`config.mk`:
```
export PLATFORM = asap7
export DESIGN_NAME = init_reset_sequencer
export DESIGN_NICKNAME = d
export VERILOG_FILES = /design/src/rtl/init_reset_sequencer.sv
export SDC_FILE = /design/constraint.sdc
export NUM_CORES = 1
export LEC_CHECK = 0
export ABC_CLOCK_PERIOD_IN_PS = 380
export BUFFER_PORTS_ARGS = -buffer_cell BUFx2_ASAP7_75t_R
export CORE_UTILIZATION = 32
export CORNER = BC
export DETAILED_ROUTE_END_ITERATION = 8
export GPL_ROUTABILITY_DRIVEN = 0
export PLACE_DENSITY_LB_ADDON = 0.15
export SYNTH_ARGS = -nofsm -noshare
export SYNTH_HDL_FRONTEND = slang
export SYNTH_SLANG_ARGS = --single-unit
```
`constraint.sdc`:
```
# times in ps, capacitances in fF
create_clock -name SCLK -period 380 [get_ports SCLK]
set_input_delay 38 -clock SCLK [delete_from_list [all_inputs] [get_ports SCLK]]
set_output_delay 38 -clock SCLK [all_outputs]
set_load 1 [all_outputs]
```
`src/rtl/init_reset_sequencer.sv`:
```
// Sequences fabric reset release and IOD training start from the device init monitor status
// (POR, init done, per-bank calibration) and the SCLK PLL lock.
module init_reset_sequencer #(
  parameter int unsigned NUM_BANKS      = 4,
  parameter int unsigned SYNC_STAGES    = 2,
  parameter int unsigned STRETCH_CYCLES = 16,
  parameter int unsigned CALIB_TIMEOUT  = 1000000
) (
  input  logic                 SCLK,
  input  logic                 RESETN,
  input  logic                 FABRIC_POR_N,
  input  logic                 DEVICE_INIT_DONE,
  input  logic [NUM_BANKS-1:0] BANK_CALIB_STATUS,
  input  logic                 PLL_LOCK,
  output logic                 FABRIC_RESET_N,
  output logic                 IOD_TRAIN_START,
  output logic                 CALIB_TIMEOUT_ERR,
  output logic [2:0]           SEQ_STATE
);

  localparam int unsigned NUM_ASYNC = NUM_BANKS + 3;
  localparam int unsigned STRETCH_W = 16;
  localparam int unsigned TIMEOUT_W = 24;

  localparam logic [STRETCH_W-1:0] STRETCH_LAST = STRETCH_W'(STRETCH_CYCLES - 1);
  localparam logic [TIMEOUT_W-1:0] TIMEOUT_VAL  = TIMEOUT_W'(CALIB_TIMEOUT);

  typedef enum logic [2:0] {
    ST_WAIT_POR   = 3'd0,
    ST_WAIT_INIT  = 3'd1,
    ST_WAIT_CALIB = 3'd2,
    ST_WAIT_LOCK  = 3'd3,
    ST_STRETCH    = 3'd4,
    ST_RUN        = 3'd5
  } state_e;

  state_e                 state_q, state_d;
  logic [STRETCH_W-1:0]   stretch_cnt_q, stretch_cnt_d;
  logic [TIMEOUT_W-1:0]   calib_cnt_q, calib_cnt_d;
  logic                   timeout_err_q, timeout_err_d;
  logic                   fabric_reset_n_q, fabric_reset_n_d;
  logic                   train_start_q, train_start_d;

  logic [NUM_ASYNC-1:0]   async_in;
  logic [NUM_ASYNC-1:0]   sync_q [SYNC_STAGES];
  logic [NUM_ASYNC-1:0]   sync_out;
  logic                   por_n_s;
  logic                   init_done_s;
  logic                   cal_ok;
  logic                   lock_s;
  logic                   state_legal;

  // One synchronizer chain per async status bit, all packed side by side.
  assign async_in = {PLL_LOCK, BANK_CALIB_STATUS, DEVICE_INIT_DONE, FABRIC_POR_N};

  always_ff @(posedge SCLK or negedge RESETN) begin
    if (!RESETN) begin
      for (int unsigned i = 0; i < SYNC_STAGES; i++) begin
        sync_q[i] <= '0;
      end
    end else begin
      sync_q[0] <= async_in;
      for (int unsigned i = 1; i < SYNC_STAGES; i++) begin
        sync_q[i] <= sync_q[i-1];
      end
    end
  end

  assign sync_out    = sync_q[SYNC_STAGES-1];
  assign por_n_s     = sync_out[0];
  assign init_done_s = sync_out[1];
  assign cal_ok      = &sync_out[NUM_BANKS+1:2];
  assign lock_s      = sync_out[NUM_ASYNC-1];
  assign state_legal = (3'(state_q) <= 3'(ST_RUN));

  // State register.
  always_ff @(posedge SCLK or negedge RESETN) begin
    if (!RESETN) begin
      state_q <= ST_WAIT_POR;
    end else begin
      state_q <= state_d;
    end
  end

  // Next state: normal progression first, then POR / init-done overrides on top.
  always_comb begin
    state_d = state_q;
    case (state_q)
      ST_WAIT_POR: begin
        if (por_n_s) state_d = ST_WAIT_INIT;
      end
      ST_WAIT_INIT: begin
        if (init_done_s) state_d = ST_WAIT_CALIB;
      end
      ST_WAIT_CALIB: begin
        if (cal_ok) state_d = ST_WAIT_LOCK;
      end
      ST_WAIT_LOCK: begin
        if (lock_s) state_d = ST_STRETCH;
      end
      ST_STRETCH: begin
        if (!lock_s) begin
          state_d = ST_WAIT_LOCK;
        end else if (stretch_cnt_q == STRETCH_LAST) begin
          state_d = ST_RUN;
        end
      end
      ST_RUN: begin
        if (!cal_ok) begin
          state_d = ST_WAIT_CALIB;
        end else if (!lock_s) begin
          state_d = ST_WAIT_LOCK;
        end
      end
      default: state_d = ST_WAIT_POR;
    endcase

    if (!por_n_s) begin
      state_d = ST_WAIT_POR;
    end else if (!init_done_s && state_legal) begin
      state_d = ST_WAIT_INIT;
    end
  end

  // Counters, sticky timeout flag and registered outputs, all derived from the state transition.
  always_comb begin
    stretch_cnt_d    = '0;
    calib_cnt_d      = calib_cnt_q;
    timeout_err_d    = timeout_err_q;
    fabric_reset_n_d = (state_d == ST_RUN);
    train_start_d    = (state_d == ST_RUN) && (state_q != ST_RUN);

    if ((state_q == ST_STRETCH) && (state_d == ST_STRETCH)) begin
      stretch_cnt_d = stretch_cnt_q + STRETCH_W'(1);
    end

    if ((state_d == ST_WAIT_CALIB) && (state_q != ST_WAIT_CALIB)) begin
      calib_cnt_d = '0;
    end else if ((state_q == ST_WAIT_CALIB) && (calib_cnt_q != TIMEOUT_VAL)) begin
      calib_cnt_d = calib_cnt_q + TIMEOUT_W'(1);
    end

    if ((state_q == ST_WAIT_CALIB) && (calib_cnt_d == TIMEOUT_VAL)) begin
      timeout_err_d = 1'b1;
    end
    if (state_d == ST_WAIT_POR) begin
      timeout_err_d = 1'b0;
    end
  end

  always_ff @(posedge SCLK or negedge RESETN) begin
    if (!RESETN) begin
      stretch_cnt_q    <= '0;
      calib_cnt_q      <= '0;
      timeout_err_q    <= 1'b0;
      fabric_reset_n_q <= 1'b0;
      train_start_q    <= 1'b0;
    end else begin
      stretch_cnt_q    <= stretch_cnt_d;
      calib_cnt_q      <= calib_cnt_d;
      timeout_err_q    <= timeout_err_d;
      fabric_reset_n_q <= fabric_reset_n_d;
      train_start_q    <= train_start_d;
    end
  end

  assign FABRIC_RESET_N    = fabric_reset_n_q;
  assign IOD_TRAIN_START   = train_start_q;
  assign CALIB_TIMEOUT_ERR = timeout_err_q;
  assign SEQ_STATE         = 3'(state_q);

endmodule

```
==> metrics.txt, run 1 <==
Initial Util 33.0%; Syn Area/Cell 0.154 um^2; cell-internal power 304 uW; Relative slew margins 37.7%; Fillers 660; Synth warnings 1; Synth area leader DFFASRHQNx1; post-detailed-route DRC marker count 0; Fin Hold WS about 14 ps; final core occ 39.5%; switching part of the total power approximately 30%; Vias per Instance 6.03; Post-DRT Antenna Nets 0; Clk pwr share between 40 and 50%; Routed WL 749 um; Reg clk slew, reported paths between 15 and 20 ps; combinational power share between 10% and 20%; skew final between 3 and 4 ps; wire per inst approximately 1.6 um; Hold Path Depth 3; Die ar. 186 um^2; final instance area 51.8 um^2; die width 13.6 um; leakage around 0.023 uW; CTS H-tree lvls 3; M2 Track Usage GR 12.2%; antenna fix cells 0; pwr/cell area 8360 nW/um^2; Final Setup Violations 0; CTS tree done; area grow syn2layout 19.8%; Syn Inst Count between 200 and 300; post-CTS setup buffers 0; M4 usage 1.86%; Crit Path Class flop to flop; GR Overflow Total 0; first-pass GRT wire length 1.26 mm; final cell count without fillers approximately 460; switching power 129 uW; setup_tns 0 ps; number of port buffers 14; vias in the first global route 2663; CTS root buf BUFx4; Hold/Removal Path Class primary input to flop; Max FO, Critical Path 6; measured slew at the worst slew-check pin 199 ps; most frequent cells in the layout DFFASRHQNx1 (60), TIEHIx1 (60), INVx1 (33); post-DP HPWL 519 um; Hold Vio Cnt, Final 0; top post-synthesis cells by area DFFASRHQNx1 (53%), NAND2x1 (5.1%), AND3x1 (4.7%); Starting DRT DRC Count 92; Synth cell types 31; Final Slew Violations 0; critical path arrival 345 ps; num ports 15; Resize count post-CTS 0; peak supply drop 0.00228 V; Placed Area between 40 and 50 um^2; clock buffer depth 2; Reg power frac 39.2%; status finished, final reports clean; dpl cells between 400 and 500; Final min period approximately 310 ps; Clock Sinks 60; Skew-Pair Late Insertion Delay 46 ps; Nets 381; final period utilization 82.3%; CORE AREA between 100 and 150 um^2; #FFs+latches synth 60; Required @ worst endpoint 412 ps; RSZ-0062 raised after global routing false; Top Usage Layer GRT M2; total CTS buffers 9; reg2reg path depth 8; routed via count 2778; Mapped Area between 40 and 50 um^2; highest clock rate about 3200 MHz; max_cap viols 0; row count between 40 and 50; TritonRoute pass-1 iters 2; M3 Use GR 10.7%; CP startpoint kind flop; post-synth top area share a little over half; register area share after synthesis 52.6%; share of cells above drive strength 1 about a quarter; crit path capture type flop; All-Layer GR Usage 5.49%; Die Height ~14 um; largest net degree at the start of global routing 61
[state kept, by name, indices dropped and copies added, names as in the netlist]
| name | flops |
|---|---|
| sync_out | 7 |
| SEQ_STATE | 3 |
| IOD_TRAIN_START | 1 |
| FABRIC_RESET_N | 1 |
| sync_q | 7 |
| calib_cnt_q | 24 |
| stretch_cnt_q | 16 |
| CALIB_TIMEOUT_ERR | 1 |
[power by group through the flow]
stage               clock network [uW]  logic (uW)  registers (uW)
floorplan                            0        41.9             170
global placement                     0        50.2             174
detailed placement                   0        50.2             174
CTS                                214        53.2             170
global route                       222        56.1             171
finish                             210        53.0             170
[Yosys cell counts (all sizes together)]
cell	count
AO21	6
NOR3	2
XNOR2	8
OR3	18
OAI21	11
AO221	1
OR5	4
OA21	3
AO31	1
NAND2	25
OR2	9
BUF	7
AO32	1
AND3	25
DFFASRHQN	60
TIEHI	1
NOR2	4
OA211	3
INV	34
AND5	7
AND4	13
XOR2	6
OR4	9
AOI21	6
AND2	15
AO22	1
[repair_timing]
action	CTS	global route
hold buffers	13	1
endpoints found under the setup margin	0	0
hold endpoints to repair	7	1
[per-layer routing]
metal / routed length [um] / vias to the layer above
M1: - / 1089
M2: 319 / 1611
M3: 372 / 61
M4: 39 / 17
M5: 18 / 0
M6: 0 / 0
M7: 0 / -
[final cells by class]
| cell class | instances | area, um^2 | share of cell area, % |
|---|---|---|---|
| Clock buffer | 14 | 1.81 | 3.49 |
| Tie cell | 60 | 2.62 | 5.07 |
| Clock inverter | 2 | 0.160 | 0.310 |
| Tap cell | 84 | 2.45 | 4.73 |
| Sequential cell | 60 | 22.7 | 43.9 |
| Multi-Input combinational cell | 178 | 18.4 | 35.5 |
| Timing Repair Buffer | 29 | 2.13 | 4.11 |
| Inverter | 34 | 1.50 | 2.90 |
[worst max-delay path, cell delays in order, from the launching register on]
cell and delay, ps:
DFFASRHQNx1 57, OR5x1 43, OR4x1 31, OR4x1 36, OR4x1 33, XOR2x2 27
AND4x1 22, AND5x1 29, AO32x1 18
[stage by stage]
| step | power (uW) | worst slack [ps] |
|---|---|---|
| after floorplan | 212 | 82.7 |
| after global placement | 224 | 75.4 |
| after detailed placement | 224 | 72.0 |
| after CTS | 438 | 68.1 |
| after global routing | 449 | 61.1 |
| final | 433 | 67.3 |
[cells by family (layout without fill, tap and decap cells)]
family | count (synthesis) | count (layout) | synth area share (%)
flops | 60 | 60 | 52.6
buf+inv | 41 | 79 | 4.82
xor+xnor | 14 | 14 | 5.19
compound gates | 33 | 33 | 8.76
other cells | 1 | 60 | 0.101
simple gates | 131 | 131 | 28.5
[worst paths after layout]
kind	slack, ps	endpoint	from
worst min-delay path	14	sync_q[12]	BANK_CALIB_STATUS[3]
worst max register to register	67	CALIB_TIMEOUT_ERR	calib_cnt_q[5]
min in group asynchronous	34	calib_cnt_q[17]	RESETN
worst min register to register	30	sync_out[4]	sync_q[11]
max in group asynchronous	313	IOD_TRAIN_START	RESETN
worst max-delay path	67	CALIB_TIMEOUT_ERR	calib_cnt_q[5]
Power figures use the tool's default switching activity.
==> inputs of run 2 (changes only) <==
--- a/config.mk
+++ b/config.mk
@@ -5,7 +5,7 @@
 export SDC_FILE = /design/constraint.sdc
 export NUM_CORES = 1
 export LEC_CHECK = 0
-export ABC_CLOCK_PERIOD_IN_PS = 380
+export ABC_CLOCK_PERIOD_IN_PS = 300
 export BUFFER_PORTS_ARGS = -buffer_cell BUFx2_ASAP7_75t_R
 export CORE_UTILIZATION = 32
 export CORNER = BC
==> constraint.sdc (replaced) <==
# times in ps, capacitances in fF
create_clock -name SCLK -period 300 [get_ports SCLK]
set_input_delay 30 -clock SCLK [delete_from_list [all_inputs] [get_ports SCLK]]
set_output_delay 30 -clock SCLK [all_outputs]
set_load 1 [all_outputs]
==> run 2 against run 1 <==
Against the previous run:
- setup slack got worse by 56 ps
- die area stayed put
- cell count increased by 5.0%
- clock skew shrank 0.082 ps
- core utilization rose by 1.6 points
- sequential power up 23%
- clock power grew 27%
- cell area rose by 4.0%
- register-to-register slack got worse by 56 ps
==> metrics.txt, run 2 (synthesis results as in run 1) <==
Clock Sinks 60 (unchanged); vias in the first global route 2729 (+2.5%); Vias per Instance 6.04 (+0.29%); Reg-to-Reg Start calib_cnt_q[0]; max_cap viols 0 (unchanged); Die ar. 186 um^2 (unchanged); CTS root buf BUFx4; highest clock rate 3470 MHz (+8.5%); RSZ-0062 raised after global routing false; CP startpoint kind flop; CP delay by family, top simple AND/OR/NAND/NOR gates; crit path from calib_cnt_q[0]; GR Overflow Total 0 (unchanged); status finished, final reports clean; Final WS setup 11.8 ps (-55.6 ps); peak supply drop 0.00329 V (+44%); first-pass GRT wire length 1.29 mm (+2.9%); Required @ worst endpoint 333 ps (-79 ps); r2r setup slk 12 ps (-56 ps); Final Setup Violations 0 (unchanged); Hold Vio Cnt, Final 0 (unchanged); Nets 404 (+6.0%); dpl cells 451 (+4.6%); CORE AREA 131 um^2 (unchanged); Die Height 13.6 um (unchanged); critical path arrival 321 ps (-24 ps); Final min period 288 ps (-24.4 ps); R2R Path End CALIB_TIMEOUT_ERR; All-Layer GR Usage 5.70% (+0.21 points); clock buffer depth 2 (unchanged); worst path bufs/invs 0 (unchanged); Worst path max stage delay 50 ps (-8 ps); Setup crit end CALIB_TIMEOUT_ERR; setup_tns 0 ps (unchanged); pwr/cell area 10400 nW/um^2 (+24%); leakage 0.0260 uW (+13%); Largest regs calib_cnt_q (24), stretch_cnt_q (16); most frequent cells in the layout DFFASRHQNx1 (60), TIEHIx1 (60), INVx1 (33); Reg clk slew, reported paths 17 ps (about the same); Starting DRT DRC Count 58 (-37%); Initial Util 33.0% (unchanged); TritonRoute pass-1 iters 4 (+2); measured slew at the worst slew-check pin 91.7 ps (-108 ps); CTS tree done; num ports 15 (unchanged); critical path's slowest cell DFFASRHQNx1; wire per inst 1.62 um (-0.43%); CP Cell Sequence OR3x1 > OR4x1 > OR4x1 > OR4x1 > XOR2x2 > AND4x1 > AND5x1 > AO32x1; post-DP HPWL 582 um (+12%); antenna fix cells 0 (unchanged); Routed WL 783 um (+4.5%); final period utilization 96.1% (+14 points); Final Slew Violations 0 (unchanged); crit path capture type flop; post-detailed-route DRC marker count 0 (unchanged); Hold/Removal Path Class primary input to flop; Crit Path Class flop to flop; final core occ 41.1% (+1.6 points); Max FO, Critical Path 5 (-1); area grow syn2layout 24.5%; Fin Hold WS 4.02 ps (-9.72 ps); reg2reg path depth 8 (unchanged); CTS H-tree lvls 3 (unchanged); Top reg by flops calib_cnt_q; Skew-Pair Late Insertion Delay 47 ps (about the same); share of cells above drive strength 1 29.3% (+4.3 points); largest net degree at the start of global routing 37 (-39%); skew final 3.08 ps (-0.0818 ps); post-CTS setup buffers 0 (unchanged); routed via count 2925 (+5.3%); number of port buffers 14 (unchanged); Post-DRT Antenna Nets 0 (unchanged); row count 42 (unchanged); max reg flops 24 (unchanged); Relative slew margins 71.4% (+34 points); final cell count without fillers 484 (+5.0%); total CTS buffers 9 (unchanged); worst slack, placed 15.2 ps (-56.7 ps); CP Depth 8 (unchanged); most used cell, CP OR4x1; die width 13.6 um (unchanged)
## run 2: metal layers
| metal | wire length (um) | up-vias | GRT usage [%] |
|---|---|---|---|
| M7 | 0 | - | 0 |
| M6 | 0 | 0 | 0 |
| M5 | 20 | 0 | 2.35 |
| M4 | 53 | 17 | 1.92 |
| M3 | 393 | 103 | 11.4 |
| M2 | 316 | 1670 | 12.3 |
| M1 | - | 1135 | - |
## run 2: power by group
group / total (uW) / switching (uW) / internal, uW
logic: 83.9 / 42.9 / 41.0
clock network: 267 / 121 / 146
registers: 209 / 9.46 / 200
## run 2: how the worst min path moves through the flow
stage | endpoint | slack (ps) | startpoint | depth (start not counted)
after floorplan | CALIB_TIMEOUT_ERR | 13 | RESETN | 0
after detailed placement | sync_q[10] | 31 | BANK_CALIB_STATUS[1] | 1
final | sync_q[12] | 4 | BANK_CALIB_STATUS[3] | 3
after global placement | sync_out[3] | 31 | sync_q[10] | 1
after global routing | sync_q[12] | 0.005 | BANK_CALIB_STATUS[3] | 3
after CTS | sync_q[10] | 2 | BANK_CALIB_STATUS[1] | 3
## run 2: layout make-up
| class | instances | area [um^2] |
|---|---|---|
| Fill cell | 673 | 77.2 |
| Multi-Input combinational cell | 178 | 18.4 |
| Tap cell | 84 | 2.45 |
| Tie cell | 60 | 2.62 |
| Clock inverter | 4 | 0.335 |
| Timing Repair Buffer | 52 | 4.21 |
| Clock buffer | 12 | 1.62 |
| Inverter | 34 | 1.50 |
| Sequential cell | 60 | 22.7 |
## run 2: timing repair
action,CTS,global route
hold buffers,15,2
endpoints found under the hold margin,31,2
gates resized for setup,0,0
endpoints found under the setup margin,0,0
## run 2: tightest hold or removal path, delay by kind of cell
family	cells	cell delay, ps
buf+inv	3	34
## run 2: metrics by stage
stage,power (uW),area [um^2]
after detailed placement,294,50.7
after global routing,582,53.9
after global placement,294,50.7
after floorplan,269,45.8
after CTS,565,53.7
final,559,53.9
==> inputs of run 3 (changes only) <==
--- a/config.mk
+++ b/config.mk
@@ -5,10 +5,11 @@
 export SDC_FILE = /design/constraint.sdc
 export NUM_CORES = 1
 export LEC_CHECK = 0
-export ABC_CLOCK_PERIOD_IN_PS = 300
+export ABC_CLOCK_PERIOD_IN_PS = 320
 export BUFFER_PORTS_ARGS = -buffer_cell BUFx2_ASAP7_75t_R
 export CORE_UTILIZATION = 32
 export CORNER = BC
+export CTS_BUF_LIST = BUFx8_ASAP7_75t_R
 export DETAILED_ROUTE_END_ITERATION = 8
 export GPL_ROUTABILITY_DRIVEN = 0
 export PLACE_DENSITY_LB_ADDON = 0.15
==> constraint.sdc (replaced) <==
# times in ps, capacitances in fF
create_clock -name SCLK -period 320 [get_ports SCLK]
set_input_delay 32 -clock SCLK [delete_from_list [all_inputs] [get_ports SCLK]]
set_output_delay 32 -clock SCLK [all_outputs]
set_load 1 [all_outputs]
==> run 3 against run 2 <==
Against the previous run:
- setup slack better by 7.1 ps
- maximum frequency is 4.3% lower
- clock skew is 0.86 ps lower
- combinational power is 25% lower
- largest cell class unchanged
- cell count is 5.0% lower
- cell area is 2.9% lower
- via count is 4.6% lower
- register-to-register slack better by 7 ps
- largest power group unchanged
- clock power is 3% higher
- critical endpoint unchanged
- core utilization is 1.2 points lower
- critical path depth stayed put
- sequential power is 3% lower
==> metrics.txt, run 3 (synthesis results as in run 1) <==
status finished, final reports clean; Starting DRT DRC Count 59 (+1.7%); Largest regs calib_cnt_q (24), stretch_cnt_q (16); Final Slew Violations 0 (unchanged); max reg flops 24 (unchanged); length of routed M3 wiring 400 um (+1.8%); DR WL M4 41 um (-23%); wire per inst 1.68 um (+4.0%); area grow syn2layout 20.9%; peak supply drop 0.00306 V (-7.1%); skew final 2.22 ps (-0.861 ps); crit path from calib_cnt_q[4]; M2 Wirelength 317 um (+0.32%); measured slew at the worst slew-check pin 198 ps (+106 ps); row count 42 (unchanged); share of cells above drive strength 1 24.7% (-4.5 points); setup_tns 0 ps (unchanged); Post-DRT Antenna Nets 0 (unchanged); num ports 15 (unchanged); clock buffer depth 2 (unchanged); critical path's slowest cell DFFASRHQNx1; Die Height 13.6 um (unchanged); antenna fix cells 0 (unchanged); die width 13.6 um (unchanged); leakage 0.0242 uW (-7.2%); R2R Path End CALIB_TIMEOUT_ERR; Required @ worst endpoint 346 ps (+13 ps); Max FO, Critical Path 4 (-1); final period utilization 94.1% (-2.0 points); Routed WL 774 um (-1.1%); area occupied by multi-input gates 18.4 um^2 (unchanged); CP Depth 8 (unchanged); CORE AREA 131 um^2 (unchanged); Initial Util 33.0% (unchanged); Hold Vio Cnt, Final 0 (unchanged); Vias per Instance 6.07 (+0.40%); number of port buffers 14 (unchanged); CTS H-tree lvls 3 (unchanged); worst slack, placed 23.1 ps (+7.85 ps); Hold/Removal Path Class primary input to flop; Worst path max stage delay 48 ps (-2 ps); Final min period 301 ps (+12.9 ps); Reg-to-Reg Start calib_cnt_q[4]; Relative slew margins 38.2% (-33 points); routed via count 2791 (-4.6%); Die ar. 186 um^2 (unchanged); worst path bufs/invs 0 (unchanged); max_cap viols 0 (unchanged); Final Setup Violations 0 (unchanged); Setup crit end CALIB_TIMEOUT_ERR; critical path arrival 327 ps (+6 ps); Reg clk slew, reported paths 11 ps (-6 ps); CP Cell Sequence OR5x1 > OR4x1 > OR4x1 > OR4x1 > XOR2x2 > AND4x1 > AND5x1 > AO32x1; CP startpoint kind flop; pwr/cell area 10300 nW/um^2 (-0.71%); CP delay by family, top simple AND/OR/NAND/NOR gates; Skew-Pair Late Insertion Delay 40 ps (-7 ps); CTS root buf BUFx8; Clock Sinks 60 (unchanged); GR Overflow Total 0 (unchanged); Fillers 692 (+2.8%); RSZ-0062 raised after global routing false; Top reg by flops calib_cnt_q; first-pass GRT wire length 1.27 mm (-1.9%); Nets 382 (-5.4%); highest clock rate 3320 MHz (-4.3%); post-detailed-route DRC marker count 0 (unchanged); reg2reg path depth 8 (unchanged); post-DP HPWL 544 um (-6.4%); Storage cell area 22.7 um^2 (unchanged); largest net degree at the start of global routing 61 (+65%); most frequent cells in the layout DFFASRHQNx1 (60), TIEHIx1 (60), INVx1 (33); All-Layer GR Usage 5.60% (-0.10 points); Crit Path Class flop to flop; crit path capture type flop; Final WS setup 18.9 ps (+7.11 ps); most used cell, CP OR4x1; total CTS buffers 9 (unchanged); TritonRoute pass-1 iters 2 (-2); r2r setup slk 19 ps (+7 ps); vias in the first global route 2698 (-1.1%); CTS tree done
-- run 3: cell count changes in the layout (fill, tap and decap cells not counted), sizes merged --
cell and delta:
BUF -22, INV -2
-- run 3: area by class of cell --
type | count | share of cell area [%]
Timing Repair Buffer | 30 | 4.54
Multi-Input combinational cell | 178 | 35.2
Sequential cell | 60 | 43.5
Tap cell | 84 | 4.68
Clock inverter | 2 | 0.223
Tie cell | 60 | 5.02
Inverter | 34 | 2.87
Clock buffer | 12 | 4.01
-- run 3: through the flow --
stage / power, uW / cells / cell area, um^2 / hold slack, ps / util [%]
finish: 539 / 460 / 52.3 / 2.58 / 39.9
global route: 558 / 460 / 52.3 / 0.594 / 39.9
CTS: 546 / 460 / 52.3 / 1.59 / 39.9
detailed placement: 268 / 439 / 49.6 / 31.1 / 37.8
global placement: 268 / 439 / 49.6 / 30.9 / 37.8
floorplan: 252 / 339 / 45.8 / 15.1 / -
-- run 3: timing repair --
item                                   in CTS  in global routing
setup buffers                               0                  0
endpoints found under the hold margin       7                  0
gates resized for setup                     0                  0
hold buffers                                7                  0
setup endpoints to repair                   0                  0
-- run 3: how the worst min path moves through the flow --
stage,startpoint,end,slack [ps],cells past startpoint
final,BANK_CALIB_STATUS[2],sync_q[11],3,2
after global routing,PLL_LOCK,sync_q[13],0.6,2
after CTS,BANK_CALIB_STATUS[1],sync_q[10],2,2
after detailed placement,sync_q[9],sync_out[2],31,1
after global placement,sync_q[8],sync_out[1],31,1
after floorplan,RESETN,CALIB_TIMEOUT_ERR,15,0
-- run 3: report_power, final --
group	switching (uW)	internal [uW]
clock network	104	170
registers	13.6	188
logic	33.1	30.0
total	151	389
-- run 3: metal layers --
| metal | global-route usage, % | up-vias | part of all wire, % |
|---|---|---|---|
| M1 | - | 1089 | - |
| M2 | 11.4 | 1622 | 41 |
| M3 | 11.6 | 65 | 52 |
| M4 | 2.67 | 15 | 5.3 |
| M5 | 1.67 | 0 | 1.7 |
| M6 | 0 | 0 | 0 |
| M7 | 0 | - | 0 |
